--- src/rtl/gate_pkg.sv ---
// Shared encodings for the garage gate arbiter: FSM states, direction codes
// (which double as the moving[1:0] output codes) and the phase counter width.
package gate_pkg;

  typedef enum logic [1:0] {
    IDLE    = 2'd0,
    OPENING = 2'd1,
    PASSING = 2'd2,
    CLOSING = 2'd3
  } state_e;

  typedef enum logic [1:0] {
    DIR_IN = 2'b01,
    DIR_EX = 2'b10
  } dir_e;

  localparam logic [1:0] MOVE_IDLE = 2'b00;

  localparam int unsigned TICK_W = 8;

endpackage

--- src/rtl/gate_arbiter_if.sv ---
// Request/status bundle between the button front end, the gate arbiter and
// the display/full-LED consumers.
interface gate_arbiter_if;
  logic       tick;
  logic       entry_req;
  logic       exit_req;
  logic [3:0] remain;
  logic [1:0] moving;
  logic       gate_open;
  logic       full;
  logic       reject;
  logic       busy;

  modport master (
    output tick, entry_req, exit_req,
    input  remain, moving, gate_open, full, reject, busy
  );

  modport slave (
    input  tick, entry_req, exit_req,
    output remain, moving, gate_open, full, reject, busy
  );
endinterface

--- src/rtl/gate_arbiter_phase_timer.sv ---
// Tick-gated phase counter. done fires on the tick that completes the phase
// (counter == last) and the counter wraps to zero on that same edge.
module phase_timer
  import gate_pkg::*;
(
  input  logic              clk,
  input  logic              rst_n,
  input  logic              clear,
  input  logic              en,
  input  logic              tick,
  input  logic [TICK_W-1:0] last,
  output logic              done
);

  logic [TICK_W-1:0] cnt_q, cnt_d;

  assign done = en && tick && (cnt_q == last);

  // Next count: clear dominates, otherwise advance on tick and wrap at last.
  always_comb begin
    cnt_d = cnt_q;
    if (clear) begin
      cnt_d = '0;
    end else if (en && tick) begin
      cnt_d = done ? '0 : cnt_q + 1'b1;
    end
  end

  // Counter register.
  always_ff @(posedge clk or negedge rst_n) begin
    if (!rst_n) cnt_q <= '0;
    else        cnt_q <= cnt_d;
  end

endmodule

--- src/rtl/gate_arbiter.sv ---
// Garage gate arbiter: latches one pending request per direction, grants the
// gate, walks it through OPENING/PASSING/CLOSING and owns the free-space count.
// Optional macro GATE_ARB_FAIR_RR_EN selects round-robin arbitration when both
// directions are pending; otherwise exit always wins.
module gate_arbiter
  import gate_pkg::*;
#(
  parameter int unsigned CAPACITY    = 9,
  parameter int unsigned OPEN_TICKS  = 2,
  parameter int unsigned PASS_TICKS  = 3,
  parameter int unsigned CLOSE_TICKS = 2
) (
  input logic          clk,
  input logic          rst_n,
  gate_arbiter_if.slave bus
);

  localparam logic [3:0] CAP = 4'(CAPACITY);

  state_e            state_q, state_d;
  dir_e              dir_q, dir_d;
  dir_e              last_dir_q, last_dir_d;
  logic              pend_in_q, pend_in_d;
  logic              pend_ex_q, pend_ex_d;
  logic [3:0]        remain_q, remain_d;
  logic              reject_q, reject_d;

  logic              full;
  logic              pin, pex;
  logic              in_bad, ex_bad;
  logic              grant_in;
  logic              clear;
  logic              done;
  logic [TICK_W-1:0] last_sel;

  assign full = (remain_q == '0);

  // A request pulse in the same cycle counts toward the grant decision so an
  // idle gate reacts one cycle after the pulse; refused entries never latch.
  assign pin    = pend_in_q | (bus.entry_req & ~full);
  assign pex    = pend_ex_q | bus.exit_req;
  assign in_bad = pin && (remain_q == '0);
  assign ex_bad = pex && (remain_q == CAP);

`ifdef GATE_ARB_FAIR_RR_EN
  assign grant_in = pin && (!pex || (last_dir_q == DIR_EX));
`else
  assign grant_in = pin && !pex;
`endif

  // Phase length for the current state.
  always_comb begin
    last_sel = '0;
    case (state_q)
      OPENING: last_sel = TICK_W'(OPEN_TICKS - 1);
      PASSING: last_sel = TICK_W'(PASS_TICKS - 1);
      CLOSING: last_sel = TICK_W'(CLOSE_TICKS - 1);
      default: last_sel = '0;
    endcase
  end

  phase_timer u_timer (
    .clk   (clk),
    .rst_n (rst_n),
    .clear (clear),
    .en    (state_q != IDLE),
    .tick  (bus.tick),
    .last  (last_sel),
    .done  (done)
  );

  // Next-state, pending latches, grant arbitration and space count.
  always_comb begin
    state_d    = state_q;
    dir_d      = dir_q;
    last_dir_d = last_dir_q;
    pend_in_d  = pin;
    pend_ex_d  = pex;
    remain_d   = remain_q;
    reject_d   = bus.entry_req && full && !pend_in_q;
    clear      = 1'b0;
    case (state_q)
      IDLE: begin
        clear = 1'b1;
        // Stale requests are dropped first; any drop suppresses the grant.
        if (in_bad) begin
          pend_in_d = 1'b0;
          reject_d  = 1'b1;
        end
        if (ex_bad) begin
          pend_ex_d = 1'b0;
        end
        if ((pin || pex) && !in_bad && !ex_bad) begin
          if (grant_in) begin
            pend_in_d  = 1'b0;
            dir_d      = DIR_IN;
            last_dir_d = DIR_IN;
          end else begin
            pend_ex_d  = 1'b0;
            dir_d      = DIR_EX;
            last_dir_d = DIR_EX;
          end
          state_d = OPENING;
        end
      end
      OPENING: if (done) state_d = PASSING;
      PASSING: begin
        if (done) begin
          state_d = CLOSING;
          if (dir_q == DIR_IN) begin
            if (remain_q != '0) remain_d = remain_q - 1'b1;
          end else begin
            if (remain_q != CAP) remain_d = remain_q + 1'b1;
          end
        end
      end
      CLOSING: if (done) state_d = IDLE;
      default: state_d = IDLE;
    endcase
  end

  // State and datapath registers.
  always_ff @(posedge clk or negedge rst_n) begin
    if (!rst_n) begin
      state_q    <= IDLE;
      dir_q      <= DIR_EX;
      last_dir_q <= DIR_EX;
      pend_in_q  <= 1'b0;
      pend_ex_q  <= 1'b0;
      remain_q   <= CAP;
      reject_q   <= 1'b0;
    end else begin
      state_q    <= state_d;
      dir_q      <= dir_d;
      last_dir_q <= last_dir_d;
      pend_in_q  <= pend_in_d;
      pend_ex_q  <= pend_ex_d;
      remain_q   <= remain_d;
      reject_q   <= reject_d;
    end
  end

  assign bus.remain    = remain_q;
  assign bus.full      = full;
  assign bus.reject    = reject_q;
  assign bus.busy      = (state_q != IDLE);
  assign bus.gate_open = (state_q == PASSING);
  assign bus.moving    = (state_q == IDLE) ? MOVE_IDLE : dir_q;

endmodule

--- src/flat_wrapper.sv ---
// flat-port wrapper written by rule: the top's interface ports become plain ports
module gate_arbiter_flat import gate_pkg::*;
#(
  parameter int unsigned CAPACITY    = 9,
  parameter int unsigned OPEN_TICKS  = 2,
  parameter int unsigned PASS_TICKS  = 3,
  parameter int unsigned CLOSE_TICKS = 2
)
  (clk, rst_n, bus_tick, bus_entry_req, bus_exit_req, bus_remain, bus_moving, bus_gate_open, bus_full, bus_reject, bus_busy);
  gate_arbiter_if bus_i ();
  input logic clk;
  input logic rst_n;
  input wire logic [$bits(bus_i.tick)-1:0] bus_tick;
  input wire logic [$bits(bus_i.entry_req)-1:0] bus_entry_req;
  input wire logic [$bits(bus_i.exit_req)-1:0] bus_exit_req;
  output wire logic [$bits(bus_i.remain)-1:0] bus_remain;
  output wire logic [$bits(bus_i.moving)-1:0] bus_moving;
  output wire logic [$bits(bus_i.gate_open)-1:0] bus_gate_open;
  output wire logic [$bits(bus_i.full)-1:0] bus_full;
  output wire logic [$bits(bus_i.reject)-1:0] bus_reject;
  output wire logic [$bits(bus_i.busy)-1:0] bus_busy;
  assign bus_i.tick = bus_tick;
  assign bus_i.entry_req = bus_entry_req;
  assign bus_i.exit_req = bus_exit_req;
  assign bus_remain = bus_i.remain;
  assign bus_moving = bus_i.moving;
  assign bus_gate_open = bus_i.gate_open;
  assign bus_full = bus_i.full;
  assign bus_reject = bus_i.reject;
  assign bus_busy = bus_i.busy;
  gate_arbiter #(.CAPACITY(CAPACITY), .OPEN_TICKS(OPEN_TICKS), .PASS_TICKS(PASS_TICKS), .CLOSE_TICKS(CLOSE_TICKS)) u_core (.clk(clk), .rst_n(rst_n), .bus(bus_i));
endmodule
--- config.mk ---
export PLATFORM = asap7
export DESIGN_NAME = gate_arbiter_flat
export DESIGN_NICKNAME = d
export VERILOG_FILES = /design/src/rtl/gate_pkg.sv /design/src/rtl/gate_arbiter_if.sv /design/src/rtl/gate_arbiter_phase_timer.sv /design/src/rtl/gate_arbiter.sv /design/src/flat_wrapper.sv
export SDC_FILE = /design/constraint.sdc
export NUM_CORES = 1
export LEC_CHECK = 0
export BUFFER_PORTS_ARGS = -buffer_cell BUFx2_ASAP7_75t_R
export CORE_UTILIZATION = 46
export CORNER = BC
export DETAILED_ROUTE_END_ITERATION = 6
export GPL_TIMING_DRIVEN = 0
export PLACE_DENSITY = 0.67
export SETUP_SLACK_MARGIN = 10.0
export SYNTH_ARGS = -nofsm -noshare
export SYNTH_HDL_FRONTEND = slang
export SYNTH_SLANG_ARGS = --single-unit
--- constraint.sdc ---
# times in ps, capacitances in fF
create_clock -name clk -period 490 [get_ports clk]
set_input_delay 98 -clock clk [delete_from_list [all_inputs] [get_ports clk]]
set_output_delay 98 -clock clk [all_outputs]
set_load 2 [all_outputs]
==> metrics, run 1 <==
status=completed; slew margin rel.=0.8002; Max Clock Skew=around 2.7 ps; Worst Hold Class=register to register; VDD IR max=7.168 mV; clk slew on worst S/H paths=24 ps; Hold Crit Depth=1; DIE AREA=~62 µm²; CP arrival=183 ps; part of the power in combinational logic=0.505; Achievable Freq=approximately 3600 MHz; Yosys reg bits=19; vias in the first global route=1,048; total negative slack=0 ps; Critical Path, Cell by Cell=AND2x2 > INVx3 > BUFx2 > AND2x2 > BUFx2; die width=7.880 µm; clock power share=0.143; CP required=around 390 ps; cells after synthesis=108; Design Area, Final=between 15 and 20 µm²; clock buffer count from CTS=3; post-layout min period=~280 ps; leakage=around 0.01 µW; routability cong.=roughly 0.5; critical hold path startpoint=u_core.dir_q[1]$_DFFE_PN1P_; # diodes=0; Max FO, Critical Path=10; CP startpoint kind=register; Post-Route WL=approximately 250 µm; Sw Share=0.3814; Setup crit end kind=primary output; Detailed Route Iter0 Violations=28; largest net degree at the start of global routing=20; placed cell areas=18.94 µm²; CP startpoint=u_core.state_q[0]$_DFFE_PN0P_; reg2reg end=u_core.bus.remain[2]$_DFFE_PN0P_; synth warn=1; # hold bufs at CTS=0; Slew @ Worst Pin=between 60 and 70 ps; Routed WL per cell=between 1 and 1.5 µm; FF-to-FF Start=u_core.u_timer.cnt_q[5]$_DFFE_PN0P_; unrepaired setup endpoints after global routing=no; worst hold endpoint=u_core.dir_q[1]$_DFFE_PN1P_; PwrDens=14,590 mW/mm²; Layout Nets=around 150; Slew Viols, Final=0; port bufs=14; Clock Latency Late Sink=between 30 and 40 ps; syn_area_per_cell=around 0.15 µm²; Internal Power=~180 µW; slowest stage cell on the critical path=DFFASRHQNx1; Max Cap Violations=0; P_sw=107.9 µW; CP max stage delay=54 ps; most frequent cells in the layout=DFFASRHQNx1, TIEHIx1, BUFx2; Worst R2R Setup Slack=around 300 ps; post-synthesis cell area=about 16 µm²; CTS tree=done; Starting Density=0.4811; DRT Pass-1 Iters=2; Post-DP HPWL=around 190 µm; Die Y-Extent=~8 µm; Resized Gates After CTS=0; CP Class=register to primary output; total grt overflow=0; post-CTS setup buffer count=0; sequential power share=0.352; final hold vios=0; Core Box Area=roughly 33 µm²; Clock Tree Root=BUFx2; total number of vias=about 1,100; post-synthesis sequential area ratio=0.4528; Final setup viols=0; Final Util=0.5864; htree depth=1; Synth cell types=30; vias per cell=between 5 and 6; TritonCTS Sinks=19; Total GRT Usage=0.05690; number of placed I/O pins=15; share of layout cells above drive strength 1=0.3611; worst r2r path cells=5; period utilization=0.5732; Cell Rows=21; Syn-to-layout area delta=21.90%; first-pass GRT wire length=between 400 and 500 µm; Clock Tree Buf Depth=2; Final ANT Viol Nets=0; Remaining DRCs=0
[synth_stat cells]
library cell | number | share of area
FAx1 | 1 | 0.013
AO21x1 | 5 | 0.027
AO221x2 | 1 | 0.010
OA211x2 | 2 | 0.015
OA21x2 | 3 | 0.019
XNOR2x2 | 4 | 0.040
AND2x2 | 13 | 0.071
NOR2x1 | 4 | 0.022
OR3x4 | 1 | 0.0082
OR4x1 | 1 | 0.0064
AND4x2 | 2 | 0.015
AND3x1 | 7 | 0.038
OR5x1 | 1 | 0.0073
INVx1 | 14 | 0.038
DFFASRHQNx1 | 19 | 0.45
BUFx6f | 1 | 0.0092
BUFx3 | 1 | 0.0055
NAND3x1 | 1 | 0.010
OR3x1 | 2 | 0.011
XOR2x2 | 3 | 0.030
AO32x1 | 1 | 0.0073
BUFx2 | 1 | 0.0046
TIEHIx1 | 1 | 0.0027
INVx3 | 1 | 0.0046
AND4x1 | 4 | 0.026
NAND2x1 | 4 | 0.022
OAI21x1 | 4 | 0.029
XNOR2x1 | 3 | 0.033
OR2x2 | 1 | 0.0055
AOI21x1 | 2 | 0.015
[layout make-up]
cell class                      count  area, µm²
Multi-Input combinational cell     70      7.669
Fill cell                         210      13.68
Buffer                              3     0.3062
Tap cell                           42      1.225
Inverter                           15     0.6853
Clock buffer                        4     0.4520
Timing Repair Buffer               14      1.021
Tie cell                           19     0.8311
Sequential cell                    19      7.203
[worst max-delay path, delay by kind of cell, from the launching register on]
kind,cells,cell delay (ps)
DFF,1,54
buffers and inverters,3,47
and+or+nand+nor,2,46
[logic make-up after synthesis]
group                    after synthesis  synth area share
flip-flops                            19            0.4528
other                                  1          0.002750
AO/OA/AOI/OAI                         18            0.1228
XOR/XNOR                              10            0.1036
adder cells (fa/ha/maj)                1           0.01283
AND/OR/NAND/NOR                       41            0.2429
buffers and inverters                 18           0.06233
[worst max-delay path by stage]
stage / end / slack (ps)
floorplan: u_core.bus.remain[2]$_DFFE_PN0P_ / 259
global placement: u_core.bus.remain[2]$_DFFE_PN0P_ / 235
detailed placement: u_core.bus.remain[3]$_DFFE_PN1P_ / 235
CTS: bus_moving[1] / 209
global route: bus_moving[1] / 202
finish: bus_moving[1] / 209
[power groups by stage]
| stage | combinational, µW | sequential [µW] | clock, µW |
|---|---|---|---|
| after floorplan | 120 | 98.2 | 0 |
| after global placement | 142 | 101 | 0 |
| after detailed placement | 143 | 101 | 0 |
| after CTS | 144 | 99.8 | 41.2 |
| after global routing | 150 | 101 | 43.2 |
| final | 143 | 99.5 | 40.4 |
[state kept, by name, summed over array words and instances, names as in the netlist]
signal / cells
u_core.bus.remain: 4
u_core.state_q: 2
u_core.pend_in_q: 1
u_core.dir_q: 2
u_core.pend_ex_q: 1
u_core.u_timer.cnt_q: 8
u_core.bus.reject: 1
[metrics by stage]
stage	hold slack [ps]	power, µW	cells	setup slack [ps]
2_1_floorplan	42.02	218.6	126	258.9
3_3_place_gp	44.55	243.0	182	234.8
3_5_place_dp	45.29	244.8	182	234.7
4_1_cts	46.19	285.0	186	208.6
5_1_grt	48.12	294.5	186	202.1
6_report	45.51	283.0	186	209.2
[metal layers]
layer	track usage	vias to the layer above	wire length, µm
M7	0	-	0
M6	0	0	0
M5	0.02305	0	9
M4	0.02014	12	23
M3	0.1106	67	123
M2	0.1270	577	94
M1	-	403	-
No activity file was read; power rests on OpenSTA's default activity.
==> run 2, diff against run 1 <==
--- a/config.mk
+++ b/config.mk
@@ -10,7 +10,7 @@
 export CORNER = BC
 export DETAILED_ROUTE_END_ITERATION = 6
 export GPL_TIMING_DRIVEN = 0
-export PLACE_DENSITY = 0.67
+export PLACE_DENSITY = 0.7
 export SETUP_SLACK_MARGIN = 10.0
 export SYNTH_ARGS = -nofsm -noshare
 export SYNTH_HDL_FRONTEND = slang
==> constraint.sdc (replaced) <==
# times in ps, capacitances in fF
create_clock -name clk -period 240 [get_ports clk]
set_input_delay 48 -clock clk [delete_from_list [all_inputs] [get_ports clk]]
set_output_delay 48 -clock clk [all_outputs]
set_load 2 [all_outputs]
==> run 2 against run 1 <==
Effect of this change:
- clock-buffer cell count is the same
- first-iteration DRC count shrank 3.6%
- worst hold slack got worse by 26 ps
- largest power group unchanged
- highest routed layer unchanged
- clock skew up 0.44 ps
==> metrics, run 2 (synthesis results as in run 1) <==
total negative slack=0 ps (unchanged); DIE AREA=62.09 µm² (unchanged); most frequent cells in the layout=DFFASRHQNx1, TIEHIx1, BUFx2; htree depth=1 (unchanged); DRT Pass-1 Iters=2 (unchanged); share of layout cells above drive strength 1=0.3655 (+0.004406); Starting Density=0.4811 (unchanged); P_sw=218.3 µW (+100%); Core Box Area=33.07 µm² (unchanged); Final ANT Viol Nets=0 (unchanged); vias in the first global route=994 (-5.2%); CP Class=register to primary output; Total GRT Usage=0.05399 (-0.002905); routability cong.=0.5066 (+1.6%); Clock Latency Late Sink=34 ps (about the same); PwrDens=29,760 mW/mm² (+100%); Cell Rows=21 (unchanged); TritonCTS Sinks=19 (unchanged); Place WS=35.21 ps (-199.5 ps); Syn-to-layout area delta=22.45%; Slew Viols, Final=0 (unchanged); sequential power share=0.344 (-0.008); clk slew on worst S/H paths=25 ps (about the same); max reg flops=8 (unchanged); vias per cell=5.567 (-2.2%); slowest stage cell on the critical path=DFFASRHQNx1; Remaining DRCs=0 (unchanged); VDD IR max=13.17 mV (+84%); Die Y-Extent=7.880 µm (unchanged); Slew @ Worst Pin=62.84 ps (-1.090 ps); CP arrival=169 ps (-14 ps); CTS tree=done; Post-Route WL=241 µm (-4.0%); Routed WL per cell=1.289 µm (-4.5%); slew margin rel.=0.8036 (+0.003406); number of placed I/O pins=15 (unchanged); Clock Tree Root=BUFx2; part of the power in combinational logic=0.514 (+0.009); post-layout min period=216.7 ps; Achievable Freq=approximately 4600 MHz; Final setup viols=0 (unchanged); Post-DP HPWL=192.4 µm (-0.72%); Detailed Route Iter0 Violations=27 (-3.6%); post-CTS setup buffer count=1 (+1); Max Cap Violations=0 (unchanged); status=completed; Internal Power=361.3 µW (+110%); largest net degree at the start of global routing=20 (unchanged); total number of vias=1,041 (-1.7%); Clock Tree Buf Depth=2 (unchanged); unrepaired setup endpoints after global routing=no; clock buffer count from CTS=3 (unchanged); port bufs=14 (unchanged); CP required=192 ps (-200 ps); Setup crit end kind=primary output; Layout Nets=152 (+0.66%); # hold bufs at CTS=0 (unchanged); Max Clock Skew=3.191 ps (+0.4433 ps); Resized Gates After CTS=0 (unchanged); total grt overflow=0 (unchanged); die width=7.880 µm (unchanged); period utilization=0.9030; final hold vios=0 (unchanged); Sw Share=0.3766 (-0.004745); leakage=0.01023 µW (+0.64%); final setup margin=23.29 ps (-185.9 ps); Top reg by flops=u_core.u_timer.cnt_q; CP startpoint kind=register; CP max stage delay=45 ps (-9 ps); first-pass GRT wire length=417 µm (-6.1%); cell family with most CP delay=buffers and inverters; Worst Hold Class=input pin to asynchronous set/reset pin; # diodes=0 (unchanged); clock power share=0.142 (about the same); Critical Path, Cell by Cell=AND2x2 > INVx3 > BUFx2 > AND2x2 > BUFx2; Max FO, Critical Path=10 (unchanged); worst path buffer plus inverter count=3 (unchanged)
## run 2: cell count changes in the layout (fill, tap and decap cells not counted), sizes merged
cell / before / now
BUF: 21 / 22
## run 2: per-layer routing
| metal | up-vias | part of all wire | global-route usage | routed length, µm |
|---|---|---|---|---|
| M1 | 404 | - | - | - |
| M2 | 566 | 0.37 | 0.1208 | 88 |
| M3 | 57 | 0.50 | 0.1059 | 120 |
| M4 | 14 | 0.091 | 0.01597 | 22 |
| M5 | 0 | 0.037 | 0.02378 | 9 |
| M6 | 0 | 0 | 0 | 0 |
| M7 | - | 0 | 0 | 0 |
## run 2: layout make-up
| type | instances | area [µm²] |
|---|---|---|
| fill | 183 | 13.59 |
| inverter | 15 | 0.6853 |
| tap | 42 | 1.225 |
| tie | 19 | 0.8311 |
| buffer | 3 | 0.3062 |
| sequential | 19 | 7.203 |
| clock buffer | 4 | 0.4520 |
| timing repair buffer | 15 | 1.108 |
| multi-input combinational | 70 | 7.669 |
## run 2: worst reg2reg max path, stage by stage (launching register included)
cell and delay [ps]:
DFFASRHQNx1 54, AND4x1 26, AND4x1 28, AND4x1 33, AND3x1 26, XNOR2x1 16
## run 2: final timing paths
| kind | endpoint | from | slack, ps | depth (start not counted) |
|---|---|---|---|---|
| max in group asynchronous | u_core.dir_q[1]$_DFFE_PN1P_ | rst_n | 188 | 1 |
| min in group clk | u_core.pend_in_q$_DFF_PN0_ | bus_entry_req | 40 | 4 |
| worst min-delay path | u_core.u_timer.cnt_q[7]$_DFFE_PN0P_ | rst_n | 19 | 1 |
| worst max-delay path | bus_moving[0] | u_core.state_q[0]$_DFFE_PN0P_ | 23 | 5 |
| worst max register to register | u_core.bus.remain[2]$_DFFE_PN0P_ | u_core.u_timer.cnt_q[5]$_DFFE_PN0P_ | 42 | 5 |
| worst min register to register | u_core.dir_q[1]$_DFFE_PN1P_ | u_core.dir_q[1]$_DFFE_PN1P_ | 45 | 1 |
## run 2: metrics by stage
stage | std cells | total power [µW] | instance area (µm²) | utilization | hold slack (ps)
4_1_cts | 187 | 583.8 | 19.48 | 0.5891 | 19.65
2_1_floorplan | 126 | 446.4 | 16.69 | - | 22.21
6_report | 187 | 579.6 | 19.48 | 0.5891 | 19.19
3_3_place_gp | 182 | 495.7 | 18.94 | 0.5728 | 44.77
5_1_grt | 187 | 603.1 | 19.48 | 0.5891 | 18.57
3_5_place_dp | 182 | 497.7 | 18.94 | 0.5728 | 44.29
## run 2: power by group through the flow
stage / combinational [µW] / sequential, µW / clock, µW
after floorplan: 246 / 200 / 0
after global placement: 290 / 206 / 0
after detailed placement: 292 / 206 / 0
after CTS: 301 / 200 / 83.3
after global routing: 313 / 204 / 86.8
final: 298 / 199 / 82.2
==> run 3, diff against run 2 <==
--- a/config.mk
+++ b/config.mk
@@ -10,8 +10,10 @@
 export CORNER = BC
 export DETAILED_ROUTE_END_ITERATION = 6
 export GPL_TIMING_DRIVEN = 0
-export PLACE_DENSITY = 0.7
+export PLACE_DENSITY = 0.69
 export SETUP_SLACK_MARGIN = 10.0
 export SYNTH_ARGS = -nofsm -noshare
 export SYNTH_HDL_FRONTEND = slang
+export SYNTH_HIERARCHICAL = 1
+export SYNTH_MINIMUM_KEEP_SIZE = 0
 export SYNTH_SLANG_ARGS = --single-unit
==> run 3 against run 2 <==
Effect of this change:
- the run now ends with negative setup slack unresolved
- combinational power fell by 41%
- cell count grew 20%
- non-clock buffer count grew 14
- critical path depth grew 5
- register-to-register slack got worse by 43 ps
- clock skew is 0.19 ps lower
- via count rose by 19%
- synthesized cell count up 15%
- design area rose by 19%
- clock-buffer cell count stayed put
- area after synthesis up 10%
- largest power group is now sequential cells
==> metrics, run 3 <==
Clock Tree Root=BUFx2; CP arrival=263 ps (+94 ps); DIE AREA=66.86 µm² (+7.7%); CTS tree=done; leakage=0.01510 µW (+48%); Final setup viols=1 (+1); Yosys reg bits=19 (unchanged); vias per cell=5.498 (-1.2%); total negative slack=-0.8813 ps (-0.8813 ps); fill count=190 (+3.8%); area of the multi-input gates=9.564 µm² (+25%); TritonCTS Sinks=19 (unchanged); Sequential Area=7.203 µm² (unchanged); Slew @ Worst Pin=64.69 ps (+1.849 ps); CP startpoint=u_core/state_q[0]$_DFFE_PN0P_; CP startpoint kind=register; Worst R2R Setup Slack=-0.9 ps (-43 ps); post-layout min period=240.9 ps (+24.17 ps); Routed WL per cell=1.307 µm (+1.4%); WL M3=158 µm (+32%); fraction of registers with async set/reset=1.000 (unchanged); routed wire length on M4=15 µm (-32%); total power=440.6 µW (-24%); Clock Tree Buf Depth=2 (unchanged); Total GRT Usage=0.05671 (+0.002718); Final Util=0.6404 (+0.05132); final hold vios=0 (unchanged); M2 Routed Length=111 µm (+26%); post-synthesis sequential area ratio=0.4103 (-0.04250); clock buffer count from CTS=3 (unchanged); VDD IR max=6.178 mV (-53%); total number of vias=1,237 (+19%); Critical Path, Cell by Cell=INVx2 > NOR2x2 > XOR2x2 > AND5x2 > AND2x4 > INVx2 > OR3x2 > OR5x1 > AND2x2 > XNOR2x1; Synth cell types=32 (+6.7%); Syn-to-layout area delta=32.23%; Clock Latency Late Sink=34 ps (about the same); clk slew on worst S/H paths=25 ps (about the same); CP required=262 ps (+70 ps); M2 Track Usage GR=0.1153 (-0.005513); CP Class=register to register; die width=8.177 µm (+3.8%); routability cong.=0.4821 (-4.8%); PwrDens=18,980 mW/mm² (-36%); Die Y-Extent=8.177 µm (+3.8%); leading area contributor after synthesis=DFFASRHQNx1; grt M3 use=0.1209 (+0.01501); Final ANT Viol Nets=0 (unchanged); failing checks=negative setup slack; htree depth=1 (unchanged); Starting Density=0.4843 (+0.003248); DRT Pass-1 Iters=2 (unchanged); slowest stage cell on the critical path=DFFASRHQNx1; worst r2r path cells=10 (+5); first-pass GRT wire length=486 µm (+17%); reg2reg end=u_core/bus.remain[3]$_DFFE_PN1P_; Achievable Freq=4151 MHz (-10%); # diodes=0 (unchanged); Detailed Route Iter0 Violations=8 (-70%); Main synth FF type=DFFASRHQNx1; cells after synthesis=124 (+15%); slew margin rel.=0.7978 (-0.005778); Remaining DRCs=0 (unchanged); Max FO, Critical Path=4 (-6); CP max stage delay=49 ps (+4 ps); gr busiest metal=M3; Slew Viols, Final=0 (unchanged); M4 GRT Util=0.01610 (+0.0001268); Finished Layout Cells=225 (+20%); Post-Route WL=294 µm (+22%); Post-synth top cells=DFFASRHQNx1, INVx1, AND2x2; critical path endpoint=u_core/bus.remain[3]$_DFFE_PN1P_; status=complete, but fails checks; largest net degree at the start of global routing=20 (unchanged); max reg flops=8 (unchanged); Core Box Area=36.25 µm² (+9.6%); port bufs=14 (unchanged); vias in the first global route=1,169 (+18%); Max Clock Skew=2.996 ps (-0.1948 ps); Layout Nets=188 (+24%); Worst Hold Class=input pin to asynchronous set/reset pin; proportion of netlist area held by the largest area contributor=0.4103 (-0.04250); synth warn=34 (+33); Post-DP HPWL=214.9 µm (+12%); total grt overflow=0 (unchanged); leading cell type by number of instances after synthesis=DFFASRHQNx1; period utilization=1.004 (+0.1007); top post-synthesis cells by area=DFFASRHQNx1, XOR2x2, AND2x2, AND3x1, AO21x1; final setup margin=-0.8813 ps (-24.17 ps); share of layout cells above drive strength 1=0.4199 (+0.05437); number of placed I/O pins=15 (unchanged); post-synthesis cell area=17.55 µm² (+10%); syn_area_per_cell=0.1416 µm² (-3.9%); FF-to-FF Start=u_core/state_q[0]$_DFFE_PN0P_; dpl cells=205 (+13%); unrepaired setup endpoints after global routing=yes; Setup crit end kind=register; Max Cap Violations=0 (unchanged); Top reg by flops=u_core/u_timer/cnt_q; Cell Rows=22 (+4.8%); most frequent cells in the layout=DFFASRHQNx1, TIEHIx1, BUFx2; Most common cell on crit path=INVx2
==> run 3: cell families after synthesis <==
| logic type | share of synthesized area |
|---|---|
| other cells | 0.007475 |
| flops | 0.4103 |
| simple gates | 0.2641 |
| compound gates | 0.1329 |
| buf+inv | 0.06146 |
| xor+xnor | 0.1121 |
| fa+ha+maj | 0.01163 |
==> run 3: how the worst min path moves through the flow <==
stage / from / endpoint / slack (ps) / cells past startpoint
6_report: rst_n / u_core/bus.remain[2]$_DFFE_PN0P_ / 18 / 1
3_3_place_gp: u_core/bus.remain[0]$_DFFE_PN1P_ / u_core/bus.remain[0]$_DFFE_PN1P_ / 43 / 1
4_1_cts: rst_n / u_core/bus.remain[2]$_DFFE_PN0P_ / 19 / 1
2_1_floorplan: rst_n / u_core/bus.remain[0]$_DFFE_PN1P_ / 22 / 0
5_1_grt: rst_n / u_core/bus.remain[2]$_DFFE_PN0P_ / 18 / 1
3_5_place_dp: u_core/bus.remain[0]$_DFFE_PN1P_ / u_core/bus.remain[0]$_DFFE_PN1P_ / 45 / 1
==> run 3: metal layers <==
metal	vias up	part of all wire
M6	0	0
M5	0	0.027
M3	40	0.54
M1	494	-
M2	694	0.38
M7	-	0
M4	9	0.051
==> run 3: final cells by class <==
type                    instances  share of cell area
flip-flops and latches         19              0.3103
repair buffers                 30              0.1068
multi-input cells              84              0.4121
tie cells                      26             0.04899
inverters                      16             0.03455
plain buffers                   2             0.01256
clock buffers                   4             0.01947
well taps                      44             0.05528
==> run 3: worst max-delay path, delay by kind of cell (launching register included) <==
kind	cells	cell delay, ps
and+or+nand+nor	6	125
DFF	1	49
xor gates and xnor gates	2	34
buffers and inverters	2	19
==> run 3: report_power, final <==
group          switching [µW]  leakage [µW]  internal [µW]
Clock                    38.2      0.000359           45.1
Combinational            64.8        0.0125            111
Sequential               36.6       0.00227            145
==> run 3: through the flow <==
stage / setup WS [ps] / instance area, µm² / hold slack (ps)
after global routing: -6.716 / 23.21 / 17.65
after global placement: -20.70 / 21.24 / 43.21
after CTS: -1.791 / 22.80 / 18.65
after floorplan: -15.90 / 18.94 / 22.21
after detailed placement: -22.67 / 21.24 / 44.98
final: -0.8813 / 23.21 / 18.38
==> run 3: repair_timing <==
action,in CTS,in global routing
cloned,0,0
setup endpoints to repair,4,3
pin swaps,6,6
resized for setup,1,1
hold buffers,0,0
setup buffers,12,4
